This design was run with a modified .lib file in place of the original IHP SG13G2 PDK's. Gate delays, capacitances and power were changed (see the excerpt below), so these are not the results of the original IHP SG13G2. The PDK's .lef, .gds and wire RC files are unchanged.

<file path="src/rtl/palette_mapper.sv">
// palette_mapper
//   Maps a (mode, colour index) pair to RGB through a run-time-writable
//   palette, with a fixed 2-clock pipeline and a retriggerable flash effect
//   (channel inversion) used for note-hit feedback.
//
//   Optional build macro: PALETTE_DIM_EN adds a per-pixel 'dim' input that
//   halves each channel (logical right shift by 1) after flash inversion.
//
// Ports:
//   clk, rst                 clock, asynchronous active-high reset
//   wr_en/wr_mode/wr_idx     palette write strobe and entry address
//   wr_rgb                   {R,G,B} write data
//   pix_valid/color_mode/color  lookup request
//   dim (PALETTE_DIM_EN)     halve the requested pixel
//   flash_trig               start or retrigger the flash window
//   red/green/blue           RGB output, held while out_valid is low
//   out_valid                RGB valid, two clocks after pix_valid
//   flash_active             flash counter is nonzero
module palette_mapper #(
  parameter int CHANNEL_W    = 4,
  parameter int MODE_W       = 1,
  parameter int IDX_W        = 3,
  parameter int FLASH_CYCLES = 16,
  parameter int FLASH_CNT_W  = 8
) (
  input  logic                   clk,
  input  logic                   rst,
  input  logic                   wr_en,
  input  logic [MODE_W-1:0]      wr_mode,
  input  logic [IDX_W-1:0]       wr_idx,
  input  logic [3*CHANNEL_W-1:0] wr_rgb,
  input  logic                   pix_valid,
  input  logic [MODE_W-1:0]      color_mode,
  input  logic [IDX_W-1:0]       color,
`ifdef PALETTE_DIM_EN
  input  logic                   dim,
`endif
  input  logic                   flash_trig,
  output logic [CHANNEL_W-1:0]   red,
  output logic [CHANNEL_W-1:0]   green,
  output logic [CHANNEL_W-1:0]   blue,
  output logic                   out_valid,
  output logic                   flash_active
);

  localparam int NUM_MODES = 2**MODE_W;
  localparam int NUM_IDX   = 2**IDX_W;
  localparam int DEPTH     = NUM_MODES * NUM_IDX;
  localparam int ADDR_W    = MODE_W + IDX_W;
  localparam int RGB_W     = 3 * CHANNEL_W;

  // Reset palette contents in 12-bit nibble form {R,G,B}.
  function automatic logic [11:0] default_nib(input int mode, input int idx);
    logic [11:0] n;
    n = 12'h000;
    if (mode == 0) begin
      case (idx)
        0:       n = 12'h000;
        1:       n = 12'hFFF;
        2:       n = 12'h888;
        3:       n = 12'h421;
        default: n = 12'hFFF;
      endcase
    end else if (mode == 1) begin
      case (idx)
        0:       n = 12'h0F0;
        1:       n = 12'hF00;
        2:       n = 12'hFF0;
        3:       n = 12'h00F;
        default: n = 12'hFA0;
      endcase
    end
    return n;
  endfunction

  // Spread a nibble over CHANNEL_W bits MSB-first, repeating the nibble
  // into wider channels and dropping low bits for narrower ones.
  function automatic logic [CHANNEL_W-1:0] scale_nib(input logic [3:0] nib);
    logic [CHANNEL_W-1:0] s;
    for (int b = 0; b < CHANNEL_W; b++) begin
      s[CHANNEL_W-1-b] = nib[3-(b%4)];
    end
    return s;
  endfunction

  function automatic logic [RGB_W-1:0] default_rgb(input int mode, input int idx);
    logic [11:0] n;
    n = default_nib(mode, idx);
    return {scale_nib(n[11:8]), scale_nib(n[7:4]), scale_nib(n[3:0])};
  endfunction

  logic [DEPTH-1:0][RGB_W-1:0] pal_q;
  logic [ADDR_W-1:0]           wr_addr;
  logic [ADDR_W-1:0]           rd_addr;

  assign wr_addr = {wr_mode, wr_idx};
  assign rd_addr = {color_mode, color};

  // Palette register file; reset restores the defaults.
  always_ff @(posedge clk or posedge rst) begin
    if (rst) begin
      for (int i = 0; i < DEPTH; i++) begin
        pal_q[i] <= default_rgb(i / NUM_IDX, i % NUM_IDX);
      end
    end else if (wr_en) begin
      for (int i = 0; i < DEPTH; i++) begin
        if (wr_addr == ADDR_W'(i)) pal_q[i] <= wr_rgb;
      end
    end
  end

  // Stage 1: the read uses pal_q before this edge's write lands, so a
  // same-cycle write/lookup of one entry returns the old value.
  logic             s1_valid_q;
  logic [RGB_W-1:0] s1_rgb_q;
`ifdef PALETTE_DIM_EN
  logic             s1_dim_q;
`endif

  always_ff @(posedge clk or posedge rst) begin
    if (rst) begin
      s1_valid_q <= 1'b0;
      s1_rgb_q   <= '0;
`ifdef PALETTE_DIM_EN
      s1_dim_q   <= 1'b0;
`endif
    end else begin
      s1_valid_q <= pix_valid;
      s1_rgb_q   <= pal_q[rd_addr];
`ifdef PALETTE_DIM_EN
      s1_dim_q   <= dim;
`endif
    end
  end

  // Flash counter: trigger reloads (no accumulation), else count down to 0.
  logic [FLASH_CNT_W-1:0] cnt_q, cnt_d;
  logic                   flash_q;

  always_comb begin
    cnt_d = cnt_q;
    if (flash_trig)        cnt_d = FLASH_CNT_W'(FLASH_CYCLES);
    else if (cnt_q != '0)  cnt_d = cnt_q - 1'b1;
  end

  // flash_q tracks cnt_q != 0 exactly, but as its own flop.
  always_ff @(posedge clk or posedge rst) begin
    if (rst) begin
      cnt_q   <= '0;
      flash_q <= 1'b0;
    end else begin
      cnt_q   <= cnt_d;
      flash_q <= (cnt_d != '0);
    end
  end

  // Stage 2: flash inversion, then optional dim; hold RGB on invalid slots.
  logic [RGB_W-1:0] rgb_q, rgb_d, px;
  logic             out_valid_q;

  always_comb begin
    px = flash_q ? ~s1_rgb_q : s1_rgb_q;
`ifdef PALETTE_DIM_EN
    if (s1_dim_q) begin
      for (int c = 0; c < 3; c++) begin
        px[c*CHANNEL_W +: CHANNEL_W] = px[c*CHANNEL_W +: CHANNEL_W] >> 1;
      end
    end
`endif
    rgb_d = s1_valid_q ? px : rgb_q;
  end

  always_ff @(posedge clk or posedge rst) begin
    if (rst) begin
      rgb_q       <= '0;
      out_valid_q <= 1'b0;
    end else begin
      rgb_q       <= rgb_d;
      out_valid_q <= s1_valid_q;
    end
  end

  assign red          = rgb_q[RGB_W-1 -: CHANNEL_W];
  assign green        = rgb_q[2*CHANNEL_W-1 -: CHANNEL_W];
  assign blue         = rgb_q[CHANNEL_W-1:0];
  assign out_valid    = out_valid_q;
  assign flash_active = flash_q;

endmodule
</file>
<file path="config.mk">
export PLATFORM = ihp-sg13g2
export DESIGN_NAME = palette_mapper
export DESIGN_NICKNAME = d
export VERILOG_FILES = /design/src/rtl/palette_mapper.sv
export SDC_FILE = /design/constraint.sdc
export NUM_CORES = 1
export LEC_CHECK = 0
export ABC_AREA = 1
export BUFFER_PORTS_ARGS = -buffer_cell sg13g2_buf_1
export CAP_MARGIN = 20
export CORE_MARGIN = 30
export CORE_UTILIZATION = 55
export CTS_BUF_LIST = sg13g2_buf_4 sg13g2_buf_8
export CTS_CLUSTER_DIAMETER = 200
export DETAILED_ROUTE_END_ITERATION = 10
export LIB_FILES = /design/modified/sg13g2_stdcell_typ_1p20V_25C.lib
export PLACE_DENSITY_LB_ADDON = 0.1
export SKIP_LAST_GASP = 1
export SYNTH_ARGS = -nofsm -noshare
export SYNTH_HDL_FRONTEND = slang
export SYNTH_SLANG_ARGS = --single-unit
export TNS_END_PERCENT = 1
</file>
<file path="constraint.sdc">
create_clock -name clk -period 7.25 [get_ports clk]
set_input_delay 0 -clock clk [delete_from_list [all_inputs] [get_ports clk]]
set_output_delay 0 -clock clk [all_outputs]
set_load 0.02 [all_outputs]
</file>
<file path="ihp-sg13g2_excerpts/config.mk">
# Some lines of ihp-sg13g2/config.mk
# The design's config.mk overrides what is set with ?=.
export DONT_USE_CELLS += \
sg13g2_lgcp_1 \
sg13g2_sighold \
sg13g2_slgcp_1 \
sg13g2_dfrbp_2
export IO_PLACER_V ?= Metal2
export IO_PLACER_H ?= Metal3
export CORE_MARGIN ?= 17.5
export PLACE_DENSITY ?= 0.65
export MIN_ROUTING_LAYER    ?= Metal2
export MAX_ROUTING_LAYER    ?= Metal5
</file>
<file path="ihp-sg13g2_excerpts/tech.lef">
# Some lines of ihp-sg13g2/lef/sg13g2_tech.lef
LAYER Metal1
  TYPE ROUTING ;
  DIRECTION HORIZONTAL ;
  PITCH 0.42 ;
  WIDTH 0.16 ;
END Metal1
LAYER Metal2
  TYPE ROUTING ;
  DIRECTION VERTICAL ;
  PITCH 0.48 ;
  WIDTH 0.20 ;
END Metal2
LAYER Metal3
  TYPE ROUTING ;
  DIRECTION HORIZONTAL ;
  PITCH 0.42 ;
  WIDTH 0.20 ;
END Metal3
LAYER Metal4
  TYPE ROUTING ;
  DIRECTION VERTICAL ;
  PITCH 0.48 ;
  WIDTH 0.20 ;
END Metal4
LAYER Metal5
  TYPE ROUTING ;
  DIRECTION HORIZONTAL ;
  PITCH 0.42 ;
  WIDTH 0.20 ;
END Metal5
# Some lines of ihp-sg13g2/lef/sg13g2_stdcell.lef
SITE CoreSite
  CLASS CORE ;
  SIZE 0.48 BY 3.78 ;
END CoreSite
</file>
<file path="ihp-sg13g2_excerpts/setRC.tcl">
# Some lines of ihp-sg13g2/setRC.tcl
# kohm/um and pF/um, for estimates until the routed wires are extracted.
set_layer_rc -layer Metal2 -resistance 2.53519E-03 -capacitance 1.69121E-04
set_layer_rc -layer Metal3 -resistance 1.54329E-03 -capacitance 1.82832E-04
set_layer_rc -layer Metal4 -resistance 6.31424E-04 -capacitance 1.66454E-04
set_layer_rc -layer Metal5 -resistance 6.84051E-04 -capacitance 8.57431E-05
set_wire_rc -signal -resistance 2.07259E-03 -capacitance 1.73072E-04
set_wire_rc -clock -resistance 2.48603E-03 -capacitance 1.44812E-04
</file>
<file path="ihp-sg13g2_excerpts/modified/cells.lib">
/* Modified .lib (not the original IHP SG13G2 values) */
/* An excerpt, not the whole library; the values are the modified ones that the flow read. Cells:
   for some kinds of gate, the type with the most total area after synthesis of the first run. Some
   cells of the worst setup path after synthesis of the first run are included. Delay tables are
   given for some arcs of that path, cut to the rows and columns near its slews and loads. Of an
   arc's conditions, only those that set its delay on the path are kept. The other tables are
   samples, cut to their first index points. Everything else is left out. */
/* /design/modified/sg13g2_stdcell_typ_1p20V_25C.lib (modified) */
library (sg13g2_stdcell_typ_1p20V_25C) {
  delay_model : table_lookup;
  capacitive_load_unit (1,pf);
  leakage_power_unit : "1pW";
  time_unit : "1ns";
  voltage_unit : "1V";
  input_threshold_pct_fall : 50;
  input_threshold_pct_rise : 50;
  nom_voltage : 1.2;
  output_threshold_pct_fall : 50;
  output_threshold_pct_rise : 50;
  slew_lower_threshold_pct_fall : 20;
  slew_lower_threshold_pct_rise : 20;
  slew_upper_threshold_pct_fall : 80;
  slew_upper_threshold_pct_rise : 80;
  power_lut_template (POWER_7x7ds1) {
    variable_1 : input_transition_time;
    variable_2 : total_output_net_capacitance;
  }
  lu_table_template (TIMING_DELAY_7x7ds1) {
    variable_1 : input_net_transition;
    variable_2 : total_output_net_capacitance;
  }
  power_lut_template (passive_POWER_7x1ds1) {
    variable_1 : input_transition_time;
  }
  cell (sg13g2_a21oi_1) {
    area : 9.072;
    cell_leakage_power : 148.82;
    pin (Y) {
      direction : "output";
      function : "!((A1*A2)+B1)";
      max_capacitance : 0.3;
      timing () {
        related_pin : "A1";
        timing_sense : negative_unate;
        timing_type : combinational;
        cell_fall (TIMING_DELAY_7x7ds1) {
          index_1 ("0.0186, 0.0966, 0.174");
          index_2 ("0.001, 0.0234");
          values ( \
            "0.0390923, 0.132934", \
            "0.0679463, 0.174524", \
            "0.0859976, 0.211104" \
          );
        }
      }
      internal_power () {
        related_pin : "B1";
        rise_power (POWER_7x7ds1) {
          index_1 ("0.0186, 0.0966");
          index_2 ("0.001, 0.0234");
          values ( \
            "0.00286621, 0.00343808", \
            "0.00279024, 0.00312001" \
          );
        }
      }
    }
    pin (A1) {
      direction : "input";
      capacitance : 0.00310434;
    }
    pin (A2) {
      direction : "input";
      capacitance : 0.00314097;
    }
    pin (B1) {
      direction : "input";
      capacitance : 0.00296464;
    }
  }
  cell (sg13g2_and2_1) {
    area : 9.072;
    cell_leakage_power : 161.004;
    pin (X) {
      direction : "output";
      function : "(A*B)";
      max_capacitance : 0.3;
      timing () {
        related_pin : "A";
        timing_sense : positive_unate;
        timing_type : combinational;
        cell_rise (TIMING_DELAY_7x7ds1) {
          index_1 ("0.0186, 0.0966, 0.174");
          index_2 ("0.001, 0.0234");
          values ( \
            "0.0576788, 0.117521", \
            "0.0856839, 0.146373", \
            "0.104062, 0.16547" \
          );
        }
      }
    }
    pin (A) {
      direction : "input";
      capacitance : 0.00256799;
    }
    pin (B) {
      direction : "input";
      capacitance : 0.00256148;
    }
  }
  cell (sg13g2_buf_1) {
    area : 7.2576;
    pin (X) {
      direction : "output";
      function : "A";
      max_capacitance : 0.3;
      timing () {
        related_pin : "A";
        timing_sense : positive_unate;
        timing_type : combinational;
        cell_rise (TIMING_DELAY_7x7ds1) {
          index_1 ("0.0966, 0.174, 0.3294");
          index_2 ("0.0234, 0.039, 0.0648");
          values ( \
            "0.108936, 0.140799, 0.193224", \
            "0.124669, 0.15647, 0.208984", \
            "0.147974, 0.179716, 0.231992" \
          );
        }
      }
    }
    pin (A) {
      direction : "input";
      capacitance : 0.00251236;
    }
  }
  cell (sg13g2_buf_2) {
    area : 9.072;
    cell_leakage_power : 179.73;
    pin (X) {
      direction : "output";
      function : "A";
      max_capacitance : 0.6;
    }
    pin (A) {
      direction : "input";
      capacitance : 0.00290738;
    }
  }
  cell (sg13g2_dfrbpq_1) {
    area : 48.9888;
    cell_leakage_power : 663.671;
    pin (Q) {
      direction : "output";
      function : "IQ";
      max_capacitance : 0.3;
      timing () {
        related_pin : "CLK";
        timing_sense : non_unate;
        timing_type : rising_edge;
        cell_rise (TIMING_DELAY_7x7ds1) {
          index_1 ("0.0186, 0.0966");
          index_2 ("0.001, 0.0234, 0.039");
          values ( \
            "0.12505, 0.177245, 0.211898", \
            "0.155106, 0.207762, 0.242507" \
          );
        }
      }
    }
    pin (CLK) {
      direction : "input";
      capacitance : 0.0026035;
      internal_power () {
        rise_power (passive_POWER_7x1ds1) {
          index_1 ("0.0186, 0.0966");
          values ( \
            "0.0129248, 0.0124728" \
          );
        }
      }
    }
    pin (D) {
      direction : "input";
      capacitance : 0.00133444;
    }
    pin (RESET_B) {
      direction : "input";
      capacitance : 0.00478146;
    }
    ff (IQ,IQN) {
      clear : "RESET_B'";
      clocked_on : "CLK";
      next_state : "D";
    }
  }
  cell (sg13g2_inv_1) {
    area : 5.4432;
    cell_leakage_power : 67.4134;
    pin (Y) {
      direction : "output";
      function : "!(A)";
      max_capacitance : 0.3;
      timing () {
        related_pin : "A";
        timing_sense : negative_unate;
        timing_type : combinational;
        cell_rise (TIMING_DELAY_7x7ds1) {
          index_1 ("0.0186, 0.0966, 0.174");
          index_2 ("0.001, 0.0234");
          values ( \
            "0.0170687, 0.0704644", \
            "0.0330617, 0.105725", \
            "0.0410512, 0.133655" \
          );
        }
      }
    }
    pin (A) {
      direction : "input";
      capacitance : 0.00223661;
    }
  }
  cell (sg13g2_nand2_1) {
    area : 7.2576;
    cell_leakage_power : 98.3072;
    pin (Y) {
      direction : "output";
      function : "!(A*B)";
      max_capacitance : 0.3;
      timing () {
        related_pin : "A";
        timing_sense : negative_unate;
        timing_type : combinational;
        cell_rise (TIMING_DELAY_7x7ds1) {
          index_1 ("0.0186, 0.0966, 0.174");
          index_2 ("0.001, 0.0234");
          values ( \
            "0.0245354, 0.0938091", \
            "0.047202, 0.139874", \
            "0.0585136, 0.176373" \
          );
        }
      }
    }
    pin (A) {
      direction : "input";
      capacitance : 0.00291479;
    }
    pin (B) {
      direction : "input";
      capacitance : 0.0030079;
    }
  }
  cell (sg13g2_nor2_1) {
    area : 7.2576;
    cell_leakage_power : 67.168;
    pin (Y) {
      direction : "output";
      function : "!(A+B)";
      max_capacitance : 0.3;
      timing () {
        related_pin : "A";
        timing_sense : negative_unate;
        timing_type : combinational;
        cell_rise (TIMING_DELAY_7x7ds1) {
          index_1 ("0.0186, 0.0966, 0.174");
          index_2 ("0.001, 0.0234, 0.039");
          values ( \
            "0.0239103, 0.0985627, 0.149737", \
            "0.037398, 0.116303, 0.167649", \
            "0.0447268, 0.131782, 0.183783" \
          );
        }
      }
      internal_power () {
        related_pin : "B";
        rise_power (POWER_7x7ds1) {
          index_1 ("0.0186, 0.0966, 0.174");
          index_2 ("0.001, 0.0234");
          values ( \
            "0.00373583, 0.00443458", \
            "0.00359632, 0.00401096", \
            "0.00385403, 0.00397397" \
          );
        }
      }
    }
    pin (A) {
      direction : "input";
      capacitance : 0.00328393;
    }
    pin (B) {
      direction : "input";
      capacitance : 0.00315258;
    }
  }
  cell (sg13g2_xnor2_1) {
    area : 14.5152;
    cell_leakage_power : 206.453;
    pin (Y) {
      direction : "output";
      function : "!(A^B)";
      max_capacitance : 0.3;
      timing () {
        related_pin : "B";
        timing_sense : positive_unate;
        timing_type : combinational;
        when : "A";
        cell_rise (TIMING_DELAY_7x7ds1) {
          index_1 ("0.174, 0.3294");
          index_2 ("0.001, 0.0234");
          values ( \
            "0.113161, 0.177541", \
            "0.141205, 0.207906" \
          );
        }
      }
    }
    pin (A) {
      direction : "input";
      capacitance : 0.0059591;
    }
    pin (B) {
      direction : "input";
      capacitance : 0.00539361;
    }
  }
}
</file>
(results with the modified .lib)
### Yosys cells after proc, flatten, opt, wreduce, memory -nomap -nowiden

Cells that the tools add are included.

* order comparisons: 1
* muxes and demuxes: 5
* bitwise operators: 1
* reductions and logical operators: 19
* equality and inequality tests: 15
* $add $sub $neg: 1

Operators by type and width (count)
* $bmux W12 S4: 1
* $eq A4 B4 Y1 const B: 8
* $reduce_and A2 Y1: 16
* $mux W12: 2
* $eq A4 B3 Y1 const B: 4
* $mux W8: 2
* $reduce_bool A8 Y1: 2
* $not A12 Y12: 1
* $eq A4 B2 Y1 const B: 2
* $sub A8 B1 Y8 const B: 1
* $lt A4 B5 Y1 const B: 1
* $eq A4 B1 Y1 const B: 1
* $logic_not A4 Y1: 1

* register bits after elaboration: 227
* input bits: 25
* output and inout port bits: 14

### Depth between registers and ports, before layout

Gate-level depths: netlist of the first run.

* depth in word-level cells: 4
* depth in mapped cells: 10
* mapped depth without buffers: 10

### Worst setup path after synthesis of the first run

No wires, ideal clock.

* kind: register to register
* start point: reg flash_q, in the netlist flash_active
* end point: reg rgb_q[10]
* library setup time: 0.100 ns
* arrival time: 0.564 ns
* clock period less this slack: 0.664 ns
* stages on the path, launching flop included: 4
* path buffers: 1
* path slack: 6.586 ns
* cell sequence: dfrbpq_1 buf_1 xnor2_1 a21oi_1

* word-level cells in the longest chain between the ends: 1

RTL lines
* start, declared: line 138 `logic flash_q;`
* start signal, assigned: line 153 `flash_q <= (cnt_d != '0);`
* $mux W12: line 162 `px = flash_q ? ~s1_rgb_q : s1_rgb_q;`
* end signal, assigned: line 178 `rgb_q <= rgb_d;`
* end, declared: line 158 `logic [RGB_W-1:0] rgb_q, rgb_d, px;`

No other way between the ends.
A chain may end at the register's enable or synchronous reset.

### The excerpt's cells in the synthesized netlist of the first run

Cells by type
* dfrbpq_1: count 227, area 11120.5 sq um
* a21oi_1: count 299, area 2712.5 sq um
* nor2_1: count 366, area 2656.3 sq um
* inv_1: count 66, area 359.3 sq um
* buf_2: count 39, area 353.8 sq um
* xnor2_1: count 13, area 188.7 sq um
* buf_1: count 24, area 174.2 sq um
* nand2_1: count 8, area 58.1 sq um
* and2_1: count 5, area 45.4 sq um
* other types (11): count 175, area 1810.8 sq um
* all cells: count 1222, area 19479.4 sq um

### Slew, load and delay along the worst setup path after synthesis of the first run

No wires, ideal clock.

* kind: register to register
* launch clock arrival: 0.0000 ns

Arc by arc
* dfrbpq_1: pins CLK->Q, edge in and out rise->rise, slew at the input 0.0000 ns, output load 0.0345 pF, arc delay 0.1947 ns, arrival at the output 0.1947 ns
* buf_1: pins A->X, edge in and out rise->rise, slew at the input 0.1182 ns, output load 0.0594 pF, arc delay 0.1866 ns, arrival at the output 0.3812 ns
* xnor2_1: pins B->Y, edge in and out rise->rise, slew at the input 0.1818 ns, output load 0.0031 pF, arc delay 0.1205 ns, arrival at the output 0.5018 ns
* a21oi_1: pins A1->Y, edge in and out rise->fall, slew at the input 0.0772 ns, output load 0.0013 pF, arc delay 0.0623 ns, arrival at the output 0.5641 ns

* arrival time: 0.5641 ns
* required time: 7.1502 ns
* path slack: 6.5861 ns

(results with the modified .lib)
==> results of run 1 <==
## power by group through the flow
stage	combinational (W)	sequential (W)	clock (W)
2_1_floorplan	0.000394	0.00252	0
3_3_place_gp	0.000490	0.00251	0
3_5_place_dp	0.000504	0.00251	0
4_1_cts	0.000512	0.00250	0.00109
5_1_grt	0.000570	0.00252	0.00114
6_report	0.000510	0.00250	0.00109
## cells in the mapped netlist
library cell / number
nor2b_2: 1
and2_1: 5
a21oi_1: 299
nor4_1: 2
buf_1: 24
buf_8: 4
nor2_1: 366
xor2_1: 1
buf_4: 20
inv_1: 66
nand2_2: 3
nor3_2: 3
xnor2_1: 13
nor2b_1: 19
inv_2: 7
nor3_1: 99
buf_2: 39
dfrbpq_1: 227
nor2_2: 16
nand2_1: 8
## final cells by class
type | instances | area, µm² | share of cell area (%)
inverter | 73 | 410 | 1.94
clock buffer | 41 | 967 | 4.58
timing repair buffer | 199 | 1540 | 7.32
multi-input combinational | 835 | 7040 | 33.4
clock inverter | 1 | 18.1 | 0.0860
sequential | 227 | 11100 | 52.7
## stage by stage
| stage | utilization, % | area (µm²) | std cells |
|---|---|---|---|
| final | 60.7 | 21100 | 1376 |
| after global routing | 60.7 | 21100 | 1376 |
| after CTS | 60.7 | 21100 | 1376 |
| after detailed placement | 57.3 | 19900 | 1323 |
| after global placement | 57.3 | 19900 | 1323 |
| after floorplan | - | 19500 | 1222 |
## kinds of logic after synthesis
family | count (synthesis) | synth area share [%]
compound gates | 299 | 13.9
xor+xnor | 14 | 1.04
buf+inv | 160 | 6.79
flops | 227 | 57.1
simple gates | 522 | 21.2
## state kept, by name, indices dropped and copies added, names as in the netlist
name          flops
s1_rgb_q         12
flash_active      1
rgb_q            12
out_valid         1
s1_valid_q        1
pal_q           192
cnt_q             8
## worst min-delay path by stage
stage	to	slack (ps)	cells after the start
3_3_place_gp	s1_valid_q	70	1
2_1_floorplan	s1_valid_q	30	0
4_1_cts	pal_q[60]	2	2
3_5_place_dp	s1_valid_q	60	1
6_report	pal_q[51]	20	2
5_1_grt	pal_q[36]	10	2
## layout by cell type, fill, tap and decap left out, drive strengths merged
master,n
a21oi,299
nor2b,20
nand2,11
nor4,2
dfrbpq,227
xnor2,13
dlygate4sd3,11
and2,5
nor2,382
inv,74
nor3,102
xor2,1
buf,229
## routing by layer
| layer | wire length [µm] | track usage [%] |
|---|---|---|
| Metal2 | 20100 | 20.3 |
| Metal3 | 16600 | 13.0 |
| Metal4 | 791 | 0 |
| Metal5 | 0 | 0 |
==> key figures, run 1 <==
Cells and area
  • Number of fillers in the final layout: 1837
  • Antenna diode count: 0
  • Layout-stage area growth over the synthesis result: 8.30%
  • Fin nets: about 1400
  • Fraction of layout cells with a size suffix above 1: 5.23%

CTS
  • Number of setup buffers added after CTS: 0
  • CTS tree: built
  • CTS buffer count: 38
  • Total of cells resized after clock tree synthesis: 0
  • Clock transition at the register clock pins on the worst setup and hold paths after CTS: roughly 20 ps
  • Count of H-tree levels built during CTS: 3
  • Total of hold buffers inserted after clock tree synthesis: 11
  • Clock Path Buffers: 3
  • Library cell used as clock root buffer: buf_8
  • CTS Sinks: 227
  • Worst-Skew Late Latency: 200 ps

Global routing
  • Total global routing track utilization: 8.15%
  • Wire length of the first global-routing pass: 59400 µm
  • Vias in the first global route: 8757
  • Initial antenna violation count: 0
  • Gr ovfl total: 0
  • Maximum number of pins on one net before global-route repair: 9

Timing
  • Clock period minus final worst setup slack: 975 ps
  • Final Hold Violating Endpoints: 0
  • Number of setup violations in the final report: 0
  • Max frequency: 1.03 GHz
  • Rel. slew slack: 92.0%
  • Worst Max-Slew Pin Slew: around 200 ps
  • Setup repair after global routing missed its margin: false
  • Clock skew: just over 7 ps
  • Number of max-fanout violations in the final report: 0
  • Worst-case hold slack: about 19 ps
  • Final period utilization: 13.4%
  • Setup TNS Final: 0 ps
  • Worst Slack Setup Final: between 6000 and 7000 ps
  • Max-slew violations: 0

Setup path
  • Family of cells with the greatest summed delay on the critical path: buffers and inverters
  • Setup CP Type: primary input to async pin
  • Number of cells on the worst reg-to-reg path: 3
  • Critical R2R Launch: flash_active
  • Delay of the slowest critical-path stage: 170 ps
  • Most frequent cell on the critical path: buf_1
  • Setup slack of the most critical reg-to-reg path: ~6500 ps
  • Arrival time reported for the critical path endpoint: between 1000 and 1500 ps
  • Critical path startpoint: rst
  • Buffers and inverters on the worst path: 8
  • Worst flop-to-flop path endpoint: rgb_q[3]
  • Endpoint class of the critical path: async pin
  • Critical path data required time: 7320 ps
  • CP Launch Type: primary input
  • Worst-path cell chain: buf_1, inv_1, buf_1, buf_1, buf_1, buf_1, buf_1, buf_1
  • Last element of the critical path: pal_q[88]
  • Critical-path cell with the highest stage delay: buf_1
  • Highest fanout seen on the critical path: 8
  • Critical Path Stages: 8

Die
  • Row count: 49
  • Core Footprint: 0.0348 mm²
  • Starting utilization of the core area: 56.0%
  • I/O pin cnt: 39
  • Inserted tap cell count: 0
  • Chip Width: 248 µm
  • Y dimension of the die: 248 µm
  • Die ar.: around 0.062 mm²

Pwr
  • Switching power of the nets: 0.000657 W
  • Sw Share: 16.0%
  • Internal portion of total power: between 0.003 and 0.004 W
  • Power consumption: 0.00410 W
  • Pwr dens: 194 mW/mm²
  • Clock power share: 26.5%
  • IR drop worst, VDD: 0.00299 V
  • Sequential cell fraction of total power: around three fifths
  • Power share of the combinational group: 12.4%
  • Static Leakage: between 900 and 1000 nW

Detailed routing
  • Pre-antenna DRT Iters: 4
  • Via count: between 8000 and 9000
  • Number of routed nets with antenna violations: 0
  • Drt initial violations: 414
  • WL/cell: ~27 µm
  • Final wirelength: about 38000 µm
  • Vias/cell: ~6.2
  • DRC: 0

Logic synthesis
  • Library cells used by synthesis: 20
  • Cells taking the most area after synthesis: dfrbpq_1 57%, a21oi_1 14%, nor2_1 14%, nor3_1 4.6%, inv_1 1.8%
  • Flop and latch count out of synthesis: 227
  • Area leader, netlist: dfrbpq_1
  • Gate count of the mapped netlist: roughly 1200
  • Yosys top cell area share: a little under three fifths
  • Number of warning messages in the yosys log: 1
  • Average size of a mapped cell: 15.9 µm²
  • Synthesized net count: between 1000 and 1500
  • Part of the Yosys area used for sequential elements: a little under three fifths
  • Post-synthesis instance area: 0.0195 mm²

Placement
  • DP Wirelength: 28500 µm
  • Count of port buffers added during placement: 38
  • RD Place Congestion: 0.491
  • Setup Slack @ Placement: 6050 ps

Min path
  • Hold path start: wr_rgb[3]
  • Class of the tightest hold or removal check: primary input to flip-flop

Job
  • Max Cap Violations: 0

Outcome
  • Status: finished, final reports clean
(Power assumes the default switching activity.)
==> run 2, diff against run 1 <==
Clock period 7.25 ns to 1 ns, I/O delays scaled along.
(results with the modified .lib)
==> run 2 against run 1 <==
Worst hold slack worse by 3.2 ps. First-iteration DRC count up 9.7%. Wire length increased by 5.3%. Die area is the same. Sequential share of layout area is 0.55 points lower. Cell area rose by 1.1%. Power increased to 7.3 times the previous value. Largest power group unchanged.
==> key figures, run 2 (synthesized netlist as in run 1, its figures left out) <==
Placement
  • Count of port buffers added during placement: 38
  • DP Wirelength: approximately 30000 µm
  • RD Place Congestion: 0.487

Pwr
  • IR drop worst, VDD: 0.0124 V
  • Pwr dens: 1400 mW/mm²
  • Clock power share: approximately a quarter
  • Sw Share: 16.2%
  • Switching power of the nets: 0.00484 W
  • Power share of the combinational group: 12.5%
  • Internal portion of total power: 0.0250 W
  • Static Leakage: 971 nW
  • Sequential cell fraction of total power: 61.0%

Detailed routing
  • Drt initial violations: 454
  • Vias/cell: 6.33
  • Metal4 wire length: 747 µm
  • Final wirelength: 39500 µm
  • Total Metal3 wirelength after detailed routing: 17400 µm
  • Number of routed nets with antenna violations: 0
  • Pre-antenna DRT Iters: 4
  • Via count: 8847
  • Max Used Layer: Metal4
  • Routed length on Metal2: between 20000 and 25000 µm
  • DRC: 0
  • WL/cell: around 28 µm

Cells and area
  • Fraction of layout cells with a size suffix above 1: between 6 and 7%
  • Most used cells in the layout excluding fill and tap cells: 366 x nor2_1, 299 x a21oi_1, 227 x dfrbpq_1
  • Most common cell after layout, fill and taps aside: nor2_1
  • Register area: 0.0111 mm²
  • Post-layout utilization of the core: 61.3%
  • Area of the multi-input gates: between 0.007 and 0.008 mm²
  • Largest reg by FF count: pal_q
  • Fin nets: 1420
  • Layout-stage area growth over the synthesis result: 9.44%
  • Max reg flops: between 150 and 200
  • Regs by FF count: pal_q (192), rgb_q (12), s1_rgb_q (12)
  • Number of fillers in the final layout: 1871
  • Antenna diode count: 0

Global routing
  • Vias in the first global route: 8901
  • Maximum number of pins on one net before global-route repair: 9
  • Gr ovfl total: 0
  • Total global routing track utilization: 8.52%
  • Wire length of the first global-routing pass: between 60000 and 70000 µm
  • Initial antenna violation count: 0

Die
  • I/O pin cnt: 39
  • Row count: 49
  • Y dimension of the die: approximately 250 µm
  • Chip Width: 248 µm
  • Core Footprint: 0.0348 mm²
  • Inserted tap cell count: 0
  • Die ar.: 0.0616 mm²
  • Starting utilization of the core area: 56.0%

Timing
  • Rel. slew slack: 90.7%
  • Number of max-fanout violations in the final report: 0
  • Final Hold Violating Endpoints: 0
  • Worst Max-Slew Pin Slew: 233 ps
  • Setup TNS Final: 0 ps
  • Max-slew violations: 0
  • Clock period minus final worst setup slack: 713 ps
  • Max frequency: approximately 1.4 GHz
  • Clock skew: 4.56 ps
  • Setup repair after global routing missed its margin: false
  • Final period utilization: roughly 71%
  • Number of setup violations in the final report: 0

Min path
  • Cell depth of the worst min-delay path: 2
  • Class of the tightest hold or removal check: primary input to flip-flop
  • Hold path start: wr_rgb[11]
  • Hold Path Sink: pal_q[35]

Setup path
  • Setup slack of the most critical reg-to-reg path: 290 ps
  • Number of cells on the worst reg-to-reg path: 7
  • Highest fanout seen on the critical path: 5
  • Worst flop-to-flop path endpoint: flash_active
  • Critical R2R Launch: cnt_q[0]
  • Setup CP Type: flip-flop to flip-flop
  • Endpoint class of the critical path: flip-flop
  • Critical path data required time: 1100 ps
  • CP Launch Type: flip-flop
  • Arrival time reported for the critical path endpoint: 810 ps

CTS
  • Clock Path Buffers: 3
  • CTS buffer count: 38
  • Library cell used as clock root buffer: buf_8
  • Number of setup buffers added after CTS: 0
  • Clock transition at the register clock pins on the worst setup and hold paths after CTS: 20 ps
  • Count of H-tree levels built during CTS: 3
  • CTS tree: built
  • Total of cells resized after clock tree synthesis: 0
  • Worst-Skew Late Latency: 200 ps
  • CTS Sinks: roughly 230

Job
  • Max Cap Violations: 0

Outcome
  • Status: finished, final reports clean
run 2: final cells by class:
class                   instances  share of cell area [%]
flip-flops and latches        227                    52.2
multi-input cells             835                    33.0
repair buffers                220                    8.26
clock buffers                  41                    4.54
inverters                      73                    1.95
clock inverters                 1                  0.0851
run 2: worst max-delay path by stage:
stage,start,end,slack (ps),cells after the start
after floorplan,rst,cnt_q[0],90,1
after global placement,color[0],s1_rgb_q[4],170,9
after detailed placement,color[2],s1_rgb_q[4],150,11
after CTS,cnt_q[0],flash_active,280,7
after global routing,cnt_q[0],flash_active,210,7
final,cnt_q[0],flash_active,290,7
run 2: layer usage:
layer / GRT usage (%) / vias to the layer above
Metal5: 0 / -
Metal3: 13.5 / 147
Metal4: 0.0281 / 0
Metal2: 21.4 / 4178
Metal1: - / 4522
run 2: what timing repair did:
action	4_1_cts	5_1_grt
hold buffers	6	0
setup endpoints to repair	0	0
hold endpoints to repair	28	0
run 2: metrics by stage:
| step | instance area, µm² | hold WS (ps) | std cells | setup WS (ps) | total power [W] |
|---|---|---|---|---|---|
| 2_1_floorplan | 19500 | 25.8 | 1222 | 88.3 | 0.0210 |
| 3_3_place_gp | 20200 | 63.6 | 1349 | 171 | 0.0219 |
| 3_5_place_dp | 20200 | 62.8 | 1349 | 155 | 0.0220 |
| 4_1_cts | 21300 | 1.89 | 1397 | 278 | 0.0299 |
| 5_1_grt | 21300 | 0.608 | 1397 | 214 | 0.0307 |
| 6_report | 21300 | 15.7 | 1397 | 287 | 0.0298 |
run 2: power by group through the flow:
stage | clock (W) | combinational (W) | sequential (W)
2_1_floorplan | 0 | 0.00286 | 0.0181
3_3_place_gp | 0 | 0.00359 | 0.0183
3_5_place_dp | 0 | 0.00371 | 0.0183
4_1_cts | 0.00793 | 0.00374 | 0.0182
5_1_grt | 0.00823 | 0.00416 | 0.0184
6_report | 0.00791 | 0.00372 | 0.0182
run 2: critical path: stages, from the launching register on:
cell      delay [ps]
dfrbpq_1         170
nor3_2            90
nand2_2           80
nor3_2            90
nor3_1            40
nor2_1            40
nor2b_2           60
nand2_2           50
